--- src/rtl/speed_uart_tx.sv ---
// speed_uart_tx
// Captures a measured speed on the `done` pulse, converts it to five ASCII
// decimal digits with a sequential double-dabble, and sends "DDDDD\r\n" as
// back-to-back 8N1 UART frames on serial_data_out. One message in flight at
// a time; requests arriving while busy are reported on `drop` and ignored.

module speed_uart_tx #(
    parameter int SYS_FREQ    = 10000000,
    parameter int BAUD        = 115200,
    parameter int WIDTH_SPEED = 14
) (
    input  logic                   clk,
    input  logic                   reset_n,
    input  logic [WIDTH_SPEED-1:0] speed,
    input  logic                   done,
    output logic                   serial_data_out,
    output logic                   busy,
    output logic                   drop
);

    localparam int CLKS_PER_BIT = SYS_FREQ / BAUD;
    localparam int BAUD_W       = (CLKS_PER_BIT > 1) ? $clog2(CLKS_PER_BIT) : 1;
    localparam int CONV_W       = $clog2(WIDTH_SPEED + 2);
    localparam int DD_W         = 20 + WIDTH_SPEED;

    localparam logic [BAUD_W-1:0] BAUD_LAST   = BAUD_W'(CLKS_PER_BIT - 1);
    localparam logic [CONV_W-1:0] CONV_SHIFTS = CONV_W'(WIDTH_SPEED);
    localparam logic [CONV_W-1:0] CONV_LOAD   = CONV_W'(WIDTH_SPEED + 1);
    localparam logic [2:0]        LAST_BYTE   = 3'd6;
    localparam logic [2:0]        LAST_BIT    = 3'd7;

    typedef enum logic [2:0] {
        ST_IDLE       = 3'd0,
        ST_CONVERT    = 3'd1,
        ST_SEND_START = 3'd2,
        ST_SEND_DATA  = 3'd3,
        ST_SEND_STOP  = 3'd4,
        ST_NEXT_BYTE  = 3'd5
    } state_t;

    // Double-dabble correction: every BCD nibble >= 5 gets +3 before the shift.
    function automatic logic [19:0] dabble_adjust(input logic [19:0] bcd);
        logic [19:0] res;
        logic [3:0]  nib;
        res = 20'h0_0000;
        for (int n = 0; n < 5; n++) begin
            nib = bcd[4*n +: 4];
            if (nib >= 4'd5) begin
                res[4*n +: 4] = nib + 4'd3;
            end else begin
                res[4*n +: 4] = nib;
            end
        end
        return res;
    endfunction

    // One BCD digit to its ASCII character.
    function automatic logic [7:0] digit_ascii(input logic [3:0] nib);
        return 8'h30 + {4'h0, nib};
    endfunction

    // Seven-byte message, byte 0 (most significant digit) in the low byte so
    // that a right shift by 8 advances to the next byte.
    function automatic logic [55:0] build_msg(input logic [19:0] bcd);
        return {8'h0A, 8'h0D,
                digit_ascii(bcd[3:0]),   digit_ascii(bcd[7:4]),
                digit_ascii(bcd[11:8]),  digit_ascii(bcd[15:12]),
                digit_ascii(bcd[19:16])};
    endfunction

    state_t                   state_q,    state_d;
    logic [WIDTH_SPEED-1:0]   bin_q,      bin_d;
    logic [19:0]              bcd_q,      bcd_d;
    logic [CONV_W-1:0]        conv_cnt_q, conv_cnt_d;
    logic [BAUD_W-1:0]        baud_q,     baud_d;
    logic [2:0]               bit_idx_q,  bit_idx_d;
    logic [2:0]               byte_idx_q, byte_idx_d;
    logic [55:0]              msg_q,      msg_d;
    logic                     tx_q,       tx_d;
    logic                     busy_q,     busy_d;
    logic                     drop_q,     drop_d;

    logic                     baud_end_s;
    logic                     capture_s;
    logic [7:0]               byte_s;
    logic [DD_W-1:0]          dd_s;

    // State register and all datapath registers; reset returns the line to idle-high.
    always_ff @(posedge clk or negedge reset_n) begin
        if (!reset_n) begin
            state_q    <= ST_IDLE;
            bin_q      <= '0;
            bcd_q      <= 20'h0_0000;
            conv_cnt_q <= '0;
            baud_q     <= '0;
            bit_idx_q  <= 3'd0;
            byte_idx_q <= 3'd0;
            msg_q      <= 56'h0;
            tx_q       <= 1'b1;
            busy_q     <= 1'b0;
            drop_q     <= 1'b0;
        end else begin
            state_q    <= state_d;
            bin_q      <= bin_d;
            bcd_q      <= bcd_d;
            conv_cnt_q <= conv_cnt_d;
            baud_q     <= baud_d;
            bit_idx_q  <= bit_idx_d;
            byte_idx_q <= byte_idx_d;
            msg_q      <= msg_d;
            tx_q       <= tx_d;
            busy_q     <= busy_d;
            drop_q     <= drop_d;
        end
    end

    // Next-state and next-output logic; the line value is registered together
    // with the state it belongs to, so the pin changes on the same edge.
    always_comb begin
        state_d    = state_q;
        bin_d      = bin_q;
        bcd_d      = bcd_q;
        conv_cnt_d = conv_cnt_q;
        baud_d     = baud_q;
        bit_idx_d  = bit_idx_q;
        byte_idx_d = byte_idx_q;
        msg_d      = msg_q;
        tx_d       = tx_q;
        busy_d     = busy_q;
        drop_d     = 1'b0;
        capture_s  = 1'b0;
        baud_end_s = (baud_q == BAUD_LAST);
        byte_s     = msg_q[7:0];
        dd_s       = {dabble_adjust(bcd_q), bin_q} << 1'b1;

        case (state_q)
            ST_IDLE: begin
                tx_d   = 1'b1;
                busy_d = 1'b0;
                if (done) begin
                    capture_s = 1'b1;
                end else begin
                    capture_s = 1'b0;
                end
            end

            // WIDTH_SPEED shift cycles, then one settle cycle and one load
            // cycle so the start bit lands WIDTH_SPEED+2 edges after capture.
            ST_CONVERT: begin
                if (conv_cnt_q < CONV_SHIFTS) begin
                    bcd_d      = dd_s[DD_W-1:WIDTH_SPEED];
                    bin_d      = dd_s[WIDTH_SPEED-1:0];
                    conv_cnt_d = conv_cnt_q + {{(CONV_W-1){1'b0}}, 1'b1};
                end else if (conv_cnt_q < CONV_LOAD) begin
                    conv_cnt_d = conv_cnt_q + {{(CONV_W-1){1'b0}}, 1'b1};
                end else begin
                    msg_d      = build_msg(bcd_q);
                    byte_idx_d = 3'd0;
                    bit_idx_d  = 3'd0;
                    baud_d     = '0;
                    tx_d       = 1'b0;
                    state_d    = ST_SEND_START;
                end
            end

            ST_SEND_START: begin
                if (baud_end_s) begin
                    baud_d    = '0;
                    bit_idx_d = 3'd0;
                    tx_d      = byte_s[0];
                    state_d   = ST_SEND_DATA;
                end else begin
                    baud_d = baud_q + {{(BAUD_W-1){1'b0}}, 1'b1};
                end
            end

            ST_SEND_DATA: begin
                if (baud_end_s) begin
                    baud_d = '0;
                    if (bit_idx_q == LAST_BIT) begin
                        tx_d    = 1'b1;
                        state_d = ST_SEND_STOP;
                    end else begin
                        bit_idx_d = bit_idx_q + 3'd1;
                        tx_d      = byte_s[bit_idx_q + 3'd1];
                    end
                end else begin
                    baud_d = baud_q + {{(BAUD_W-1){1'b0}}, 1'b1};
                end
            end

            // The byte-advance decision is folded into the last stop-bit
            // cycle so consecutive frames have no idle gap between them.
            ST_SEND_STOP: begin
                if (baud_end_s) begin
                    baud_d = '0;
                    if (byte_idx_q != LAST_BYTE) begin
                        byte_idx_d = byte_idx_q + 3'd1;
                        msg_d      = {8'h00, msg_q[55:8]};
                        tx_d       = 1'b0;
                        state_d    = ST_SEND_START;
                    end else begin
                        tx_d    = 1'b1;
                        busy_d  = 1'b0;
                        state_d = ST_IDLE;
                        if (done) begin
                            capture_s = 1'b1;
                        end else begin
                            capture_s = 1'b0;
                        end
                    end
                end else begin
                    baud_d = baud_q + {{(BAUD_W-1){1'b0}}, 1'b1};
                end
            end

            // NEXT_BYTE is resolved inside SEND_STOP and never held; reaching
            // it (or any undefined encoding) means corruption, so recover to idle.
            ST_NEXT_BYTE: begin
                tx_d    = 1'b1;
                busy_d  = 1'b0;
                state_d = ST_IDLE;
            end

            default: begin
                tx_d    = 1'b1;
                busy_d  = 1'b0;
                state_d = ST_IDLE;
            end
        endcase

        if (capture_s) begin
            bin_d      = speed;
            bcd_d      = 20'h0_0000;
            conv_cnt_d = '0;
            busy_d     = 1'b1;
            tx_d       = 1'b1;
            state_d    = ST_CONVERT;
        end else begin
            drop_d = done && (state_q != ST_IDLE);
        end
    end

    assign serial_data_out = tx_q;
    assign busy            = busy_q;
    assign drop            = drop_q;

endmodule

--- config.mk ---
export PLATFORM = ihp-sg13g2
export DESIGN_NAME = speed_uart_tx
export DESIGN_NICKNAME = d
export VERILOG_FILES = /design/src/rtl/speed_uart_tx.sv
export SDC_FILE = /design/constraint.sdc
export NUM_CORES = 1
export LEC_CHECK = 0
export ABC_CLOCK_PERIOD_IN_PS = 1500
export BUFFER_PORTS_ARGS = -buffer_cell sg13g2_buf_2
export CAP_MARGIN = 20
export CELL_PAD_IN_SITES_DETAIL_PLACEMENT = 0
export CELL_PAD_IN_SITES_GLOBAL_PLACEMENT = 1
export CORE_MARGIN = 20
export CORE_UTILIZATION = 50
export CTS_CLUSTER_SIZE = 7
export DETAILED_ROUTE_END_ITERATION = 12
export HOLD_SLACK_MARGIN = 0.05
export PLACE_DENSITY = 0.8
export SYNTH_ARGS = -nofsm -noshare
export SYNTH_HDL_FRONTEND = slang
export SYNTH_SLANG_ARGS = --single-unit
--- constraint.sdc ---
create_clock -name clk -period 1.5 [get_ports clk]
set_clock_uncertainty 0.05 [all_clocks]
set_input_delay 0.15 -clock clk [delete_from_list [all_inputs] [get_ports clk]]
set_output_delay 0.15 -clock clk [all_outputs]
set_load 0.005 [all_outputs]
==> metrics, run 1 <==
status finished with violations; failing checks max-fanout violations; HP Class flop to flop; Clock transition at path regs 0.03 ns; io pins 20; die width 169 um; simple-gate share of the synthesized area 17.0%; fin crit period 1.38 ns; routed vias 3600; initial DRC count 156; mapped cell area 8300 um^2; Max-slew headroom 88.7%; largest family of logic cells by synthesized area simple AND/OR/NAND/NOR gates; max-slew violation count 0; worst slew pin tran 0.284 ns; Metal3 routed WL 6.00 mm; I/O Buffers 19; most frequent cell after synthesis dfrbpq_1; TritonCTS Buffers 17; Gate Count Post-Synth 503; wire length on Metal4 202 um; Mapped Nets 520; pin count of the biggest net entering global routing 17; Setup crit start kind flop; Max-cap violations 0; iteration count of the initial detailed-routing pass 4; Syn. warnings 1; Core Rows 33; routability cong. 0.494; Compound-Gate Fraction of Synth Area 15.4%; post-route worst setup slack 0.118 ns; top cells by area, synth dfrbpq_1 49%, o21ai_1 7.4%, mux2_1 6.1%; die height 169 um; VDD IR max 0.00405 V; Metal2 Routed Length 7.33 mm; Seq cells post-synth 83; vias in the first global route 3725; CP arrival 1.55 ns; Syn-to-layout area delta 11.4%; XOR/XNOR Fraction of Synth Area 2.10%; power per cell area 476 nW/um^2; Yosys top cell by area dfrbpq_1; antenna viol nets, final 0; Pleak 484 nW; Synth cell types 34; clock buffer depth 2; Avg Cell Area, Syn 16.5 um^2; Root Buffer buf_4; Primary FF master, synth dfrbpq_1; first-pass GRT wire length 22.4 mm; detailed placer's ending HPWL 10.2 mm; clock sinks 83; GRT overflow 0; register area share after synthesis 49.0%; DP Worst Slack 0.0848 ns; Layout Nets 599; Synth top area share 49.0%; Tapcell Cnt 0; Final Instance Area 9250 um^2; WS Path Type flop to flop; final setup fails 0; RSZ-0062 raised after global routing no; CP Max Fanout 7; Data required, critical path 1.67 ns; drt total wl 13.5 mm; commonest cells in the synthesized netlist 83 x dfrbpq_1, 68 x o21ai_1, 52 x nor2_1; Post-route DRC 0; WL per Instance 22.8 um; Total GRT Usage 6.72%; mux cell area share after synthesis 7.32%; max-fanout violation count 1; Die Area 28500 um^2; number of antenna violations at the first check in global routing 0; H-tree level count 4; Initial Util 51.8%; Antenna Cells 0; FMAX 0.724 GHz; TritonCTS clock tree done; setup tns final 0 ns; Core ar. 16000 um^2; average via count per standard cell 6.07; final hold vios 0; share of layout cells above drive strength 1 10.5%; Critical Path End Type flop; placed cell areas 8520 um^2; Worst-Skew Late Latency 0.34 ns; Final Power 4.41 mW; Final Cycle Share 92.1%; fin util 57.7%
flip-flops by register name, indices dropped and copies added (netlist names):
register,cells
state_q,3
bcd_q,20
drop,1
byte_idx_q,3
msg_q,26
busy,1
conv_cnt_q,4
bit_idx_q,3
bin_q,14
baud_q,7
serial_data_out,1
worst paths after layout:
kind                                  from  slack [ns]               to  cells past startpoint
max                             state_q[1]        0.12        bcd_q[17]                      7
max in group asynchronous          reset_n        0.54         bin_q[6]                      4
max reg2reg                     state_q[1]        0.12        bcd_q[17]                      7
min                        serial_data_out        0.25  serial_data_out                      2
min in group asynchronous          reset_n        0.40        msg_q[26]                      2
min reg2reg                serial_data_out        0.25  serial_data_out                      2
power breakdown:
group	switching, mW	internal [mW]
clock network	0.587	0.830
registers	0.000148	2.91
logic	0.0420	0.0420
total	0.629	3.78
critical path, stage by stage, from the launching register on:
cell and delay (ns):
dfrbpq_1 0.25, or2_1 0.15, nor2_1 0.08, a221oi_1 0.28, buf_8 0.15, buf_1 0.12
nand2b_1 0.09, a21o_1 0.10
cells in the final DEF (no fill, tap or decap), drive strengths merged, types with 13 or more instances in the layout:
cell,netlist,routed
nand2b,17,17
nand2,21,21
a22oi,17,17
inv,35,48
nor2,53,53
dfrbpq,83,83
a21oi,33,33
and2,13,13
o21ai,68,68
nand3,20,20
mux2,33,33
buf,48,109
dlygate4sd3,0,16
area by class of cell:
| class | count | area (um^2) |
|---|---|---|
| inverter | 35 | 191 |
| clock buffer | 17 | 392 |
| multi-input combinational | 337 | 3470 |
| fill | 851 | 6790 |
| timing repair buffer | 108 | 1070 |
| clock inverter | 13 | 70.8 |
| sequential | 83 | 4070 |
per-layer routing:
| metal | vias to the layer above | part of all wire, % | GRT usage [%] |
|---|---|---|---|
| Metal5 | - | 0 | 0 |
| Metal4 | 0 | 1.5 | 0.0161 |
| Metal3 | 41 | 44 | 10.6 |
| Metal2 | 1618 | 54 | 17.0 |
| Metal1 | 1941 | - | - |
what timing repair did:
item,4_1_cts,5_1_grt
hold buffers,16,0
endpoints found under the hold margin,20,0
setup buffers,0,1
setup endpoints to repair,0,12
resized for setup,0,2
cell families (layout without fill, tap and decap cells):
kind of cell	after synthesis	after routing
buffers and inverters	83	173
AOI/OAI and AO/OA	131	131
and+or+nand+nor	161	161
DFF	83	83
xor gates and xnor gates	12	12
muxes	33	33
stage by stage:
stage               cells  hold WS, ns
finish                593        0.245
global route          593        0.266
CTS                   592        0.244
detailed placement    546        0.232
global placement      546        0.231
floorplan             503        0.197
Power figures use the tool's default switching activity.
==> run 2: changes to the inputs <==
--- a/config.mk
+++ b/config.mk
@@ -8,14 +8,12 @@
 export ABC_CLOCK_PERIOD_IN_PS = 1500
 export BUFFER_PORTS_ARGS = -buffer_cell sg13g2_buf_2
 export CAP_MARGIN = 20
-export CELL_PAD_IN_SITES_DETAIL_PLACEMENT = 0
-export CELL_PAD_IN_SITES_GLOBAL_PLACEMENT = 1
 export CORE_MARGIN = 20
-export CORE_UTILIZATION = 50
+export CORE_UTILIZATION = 55
 export CTS_CLUSTER_SIZE = 7
 export DETAILED_ROUTE_END_ITERATION = 12
 export HOLD_SLACK_MARGIN = 0.05
-export PLACE_DENSITY = 0.8
+export PLACE_DENSITY = 0.73
 export SYNTH_ARGS = -nofsm -noshare
 export SYNTH_HDL_FRONTEND = slang
 export SYNTH_SLANG_ARGS = --single-unit
==> run 2 against run 1 <==
Against the previous run:
- the run still ends with max-fanout violations unresolved
- power rose by 0.24%
- routed wire length up 4.2%
- global-route usage rose by 0.82 points
- maximum frequency fell by 1.9%
- clock power is essentially flat
- sequential power barely moved
- register-to-register slack got worse by 0.03 ns
- hold slack lost 0.0046 ns
- die area is 7.0% lower
- via count rose by 3.8%
- largest power group unchanged
==> metrics, run 2 (synthesis gave the netlist of run 1 again) <==
worst slew pin tran 0.283 ns (was 0.284 ns); CP arrival 1.58 ns (was 1.55 ns); Final Instance Area 9200 um^2 (was 9250 um^2); FMAX 0.710 GHz (was 0.724 GHz); Reg area 4070 um^2 (about the same); final setup fails 0 (unchanged); Max-slew headroom 88.7% (about the same); Metal3 routed WL 6.04 mm (was 6.00 mm); Critical Path End Type flop (unchanged); io pins 20 (unchanged); power share of the sequential group 65.8% (was 65.9%); max-fanout violation count 1 (unchanged); Internal 3.78 mW (about the same); initial DRC count 230 (was 156); power per cell area 480 nW/um^2 (was 476 nW/um^2); crit-path cells or2_1 > or3_1 > a221oi_1 > buf_4 > buf_8 > buf_2 > a21oi_1 > nand2b_1 (was or2_1 > nor2_1 > a221oi_1 > buf_8 > buf_1 > nand2b_1 > a21o_1); RSZ-0062 raised after global routing yes (was no); Final Power 4.42 mW (was 4.41 mW); Tapcell Cnt 0 (unchanged); die width 163 um (was 169 um); max reg flops 26 (unchanged); Data required, critical path 1.67 ns (about the same); number of antenna violations at the first check in global routing 0 (unchanged); TritonCTS Buffers 17 (unchanged); GRT overflow 0 (unchanged); Post-route DRC 0 (unchanged); antenna viol nets, final 0 (unchanged); Syn-to-layout area delta 10.7% (was 11.4%); Final Cycle Share 93.9% (was 92.1%); most frequent cells in the layout 82 x dfrbpq_1, 68 x o21ai_1, 52 x nor2_1 (was 83 x dfrbpq_1, 68 x o21ai_1, 55 x buf_1); Comb pwr share 1.9% (about the same); Worst-Skew Late Latency 0.34 ns (about the same); CP max stage delay 0.22 ns (was 0.28 ns); Core ar. 14300 um^2 (was 16000 um^2); Clock Power Share 32.4% (was 32.2%); WS Path Type flop to flop (unchanged); HP Class flop to flop (unchanged); final hold vios 0 (unchanged); vias in the first global route 3818 (was 3725); Worst Path Buf+Inv 3 (was 2); pin count of the biggest net entering global routing 17 (unchanged); status finished with violations (unchanged); max-slew violation count 0 (unchanged); Clock transition at path regs 0.04 ns (was 0.03 ns); I/O Buffers 19 (unchanged); routed vias 3737 (was 3600); CP delay by family, top simple AND/OR/NAND/NOR gates (was compound AO/OA/AOI/OAI gates); failing checks max-fanout violations (unchanged); Layout Nets 591 (was 599); VDD IR max 0.0165 V (was 0.00405 V); clock sinks 83 (unchanged); clock buffer depth 2 (unchanged); detailed placer's ending HPWL 10.3 mm (was 10.2 mm); Total GRT Usage 7.53% (was 6.72%); area of the multi-input gates 3470 um^2 (unchanged); Max-cap violations 0 (unchanged); Initial Util 57.9% (was 51.8%); Sw Pwr 0.641 mW (was 0.629 mW); first-pass GRT wire length 23.4 mm (was 22.4 mm); Top Registers msg_q x26, bcd_q x20, bin_q x14 (unchanged); Top reg by flops msg_q (unchanged); Root Buffer buf_4 (unchanged); wire length on Metal4 434 um (was 202 um); fin util 64.1% (was 57.7%); share of layout cells above drive strength 1 11.1% (was 10.5%); Worst path slowest cell dfrbpq_1 (was a221oi_1); WL per Instance 24.1 um (was 22.8 um); fillers 681 (was 851); average via count per standard cell 6.39 (was 6.07); Metal2 Routed Length 7.62 mm (was 7.33 mm); fin crit period 1.41 ns (was 1.38 ns); iteration count of the initial detailed-routing pass 4 (unchanged); placed cell areas 8430 um^2 (was 8520 um^2); switch share 14.5% (was 14.3%); Pleak 386 nW (was 484 nW); TritonCTS clock tree done (unchanged); CP Max Fanout 8 (was 7); routability cong. 0.504 (was 0.494); drt total wl 14.1 mm (was 13.5 mm); Setup crit start kind flop (unchanged); Die Area 26500 um^2 (was 28500 um^2); most common cell after layout, fill and taps aside dfrbpq_1 (unchanged); Antenna Cells 0 (unchanged); Core Rows 31 (was 33); H-tree level count 4 (unchanged); die height 163 um (was 169 um)
==> run 2: layer usage <==
| layer | up-vias | track usage [%] | share of wire [%] |
|---|---|---|---|
| Metal1 | 1936 | - | - |
| Metal2 | 1710 | 19.4 | 54 |
| Metal3 | 89 | 11.6 | 43 |
| Metal4 | 2 | 0.121 | 3.1 |
| Metal5 | - | 0 | 0.028 |
==> run 2: timing repair <==
item,in CTS,in global routing
hold endpoints to repair,18,0
setup buffers,0,4
endpoints found under the setup margin,0,15
gates resized for setup,0,3
hold buffers,16,0
==> run 2: final cells by class <==
class / count / area share, %
clock buffers: 17 / 4.26
clock inverters: 13 / 0.769
inverters: 35 / 2.07
multi-input cells: 337 / 37.7
flip-flops and latches: 83 / 44.2
repair buffers: 100 / 10.9
==> run 2: path summary, 6_finish.rpt <==
kind | start | end | slack (ns) | cells past startpoint
setup / recovery | baud_q[1] | byte_idx_q[2] | 0.09 | 8
hold / removal | serial_data_out | serial_data_out | 0.24 | 2
setup reg to reg | baud_q[1] | byte_idx_q[2] | 0.09 | 8
hold reg to reg | serial_data_out | serial_data_out | 0.24 | 2
max in group asynchronous | reset_n | conv_cnt_q[3] | 0.60 | 4
min in group asynchronous | reset_n | bcd_q[3] | 0.33 | 2
==> run 2: power by group through the flow <==
stage,Sequential (mW),Combinational [mW],Clock [mW]
6_report,2.91,0.0829,1.43
5_1_grt,2.90,0.0896,1.53
4_1_cts,2.90,0.0827,1.45
3_5_place_dp,2.94,0.0569,0
3_3_place_gp,2.94,0.0565,0
2_1_floorplan,2.94,0.00541,0
==> run 2: worst register-to-register path: cells and delay by family, from the launching register on <==
family / cells / stage delay (ns)
buf+inv: 3 / 0.36
compound gates: 2 / 0.23
simple gates: 3 / 0.43
flops: 1 / 0.22
==> run 2: metrics by stage <==
step / worst slack (ns) / setup TNS (ns) / std cells / hold WS (ns)
after floorplan: 0.0988 / 0 / 503 / 0.197
after global placement: 0.118 / 0 / 535 / 0.231
after detailed placement: 0.0514 / 0 / 535 / 0.236
after CTS: 0.0409 / 0 / 581 / 0.245
after global routing: -0.0101 / -0.0163 / 585 / 0.270
final: 0.0910 / 0 / 585 / 0.241
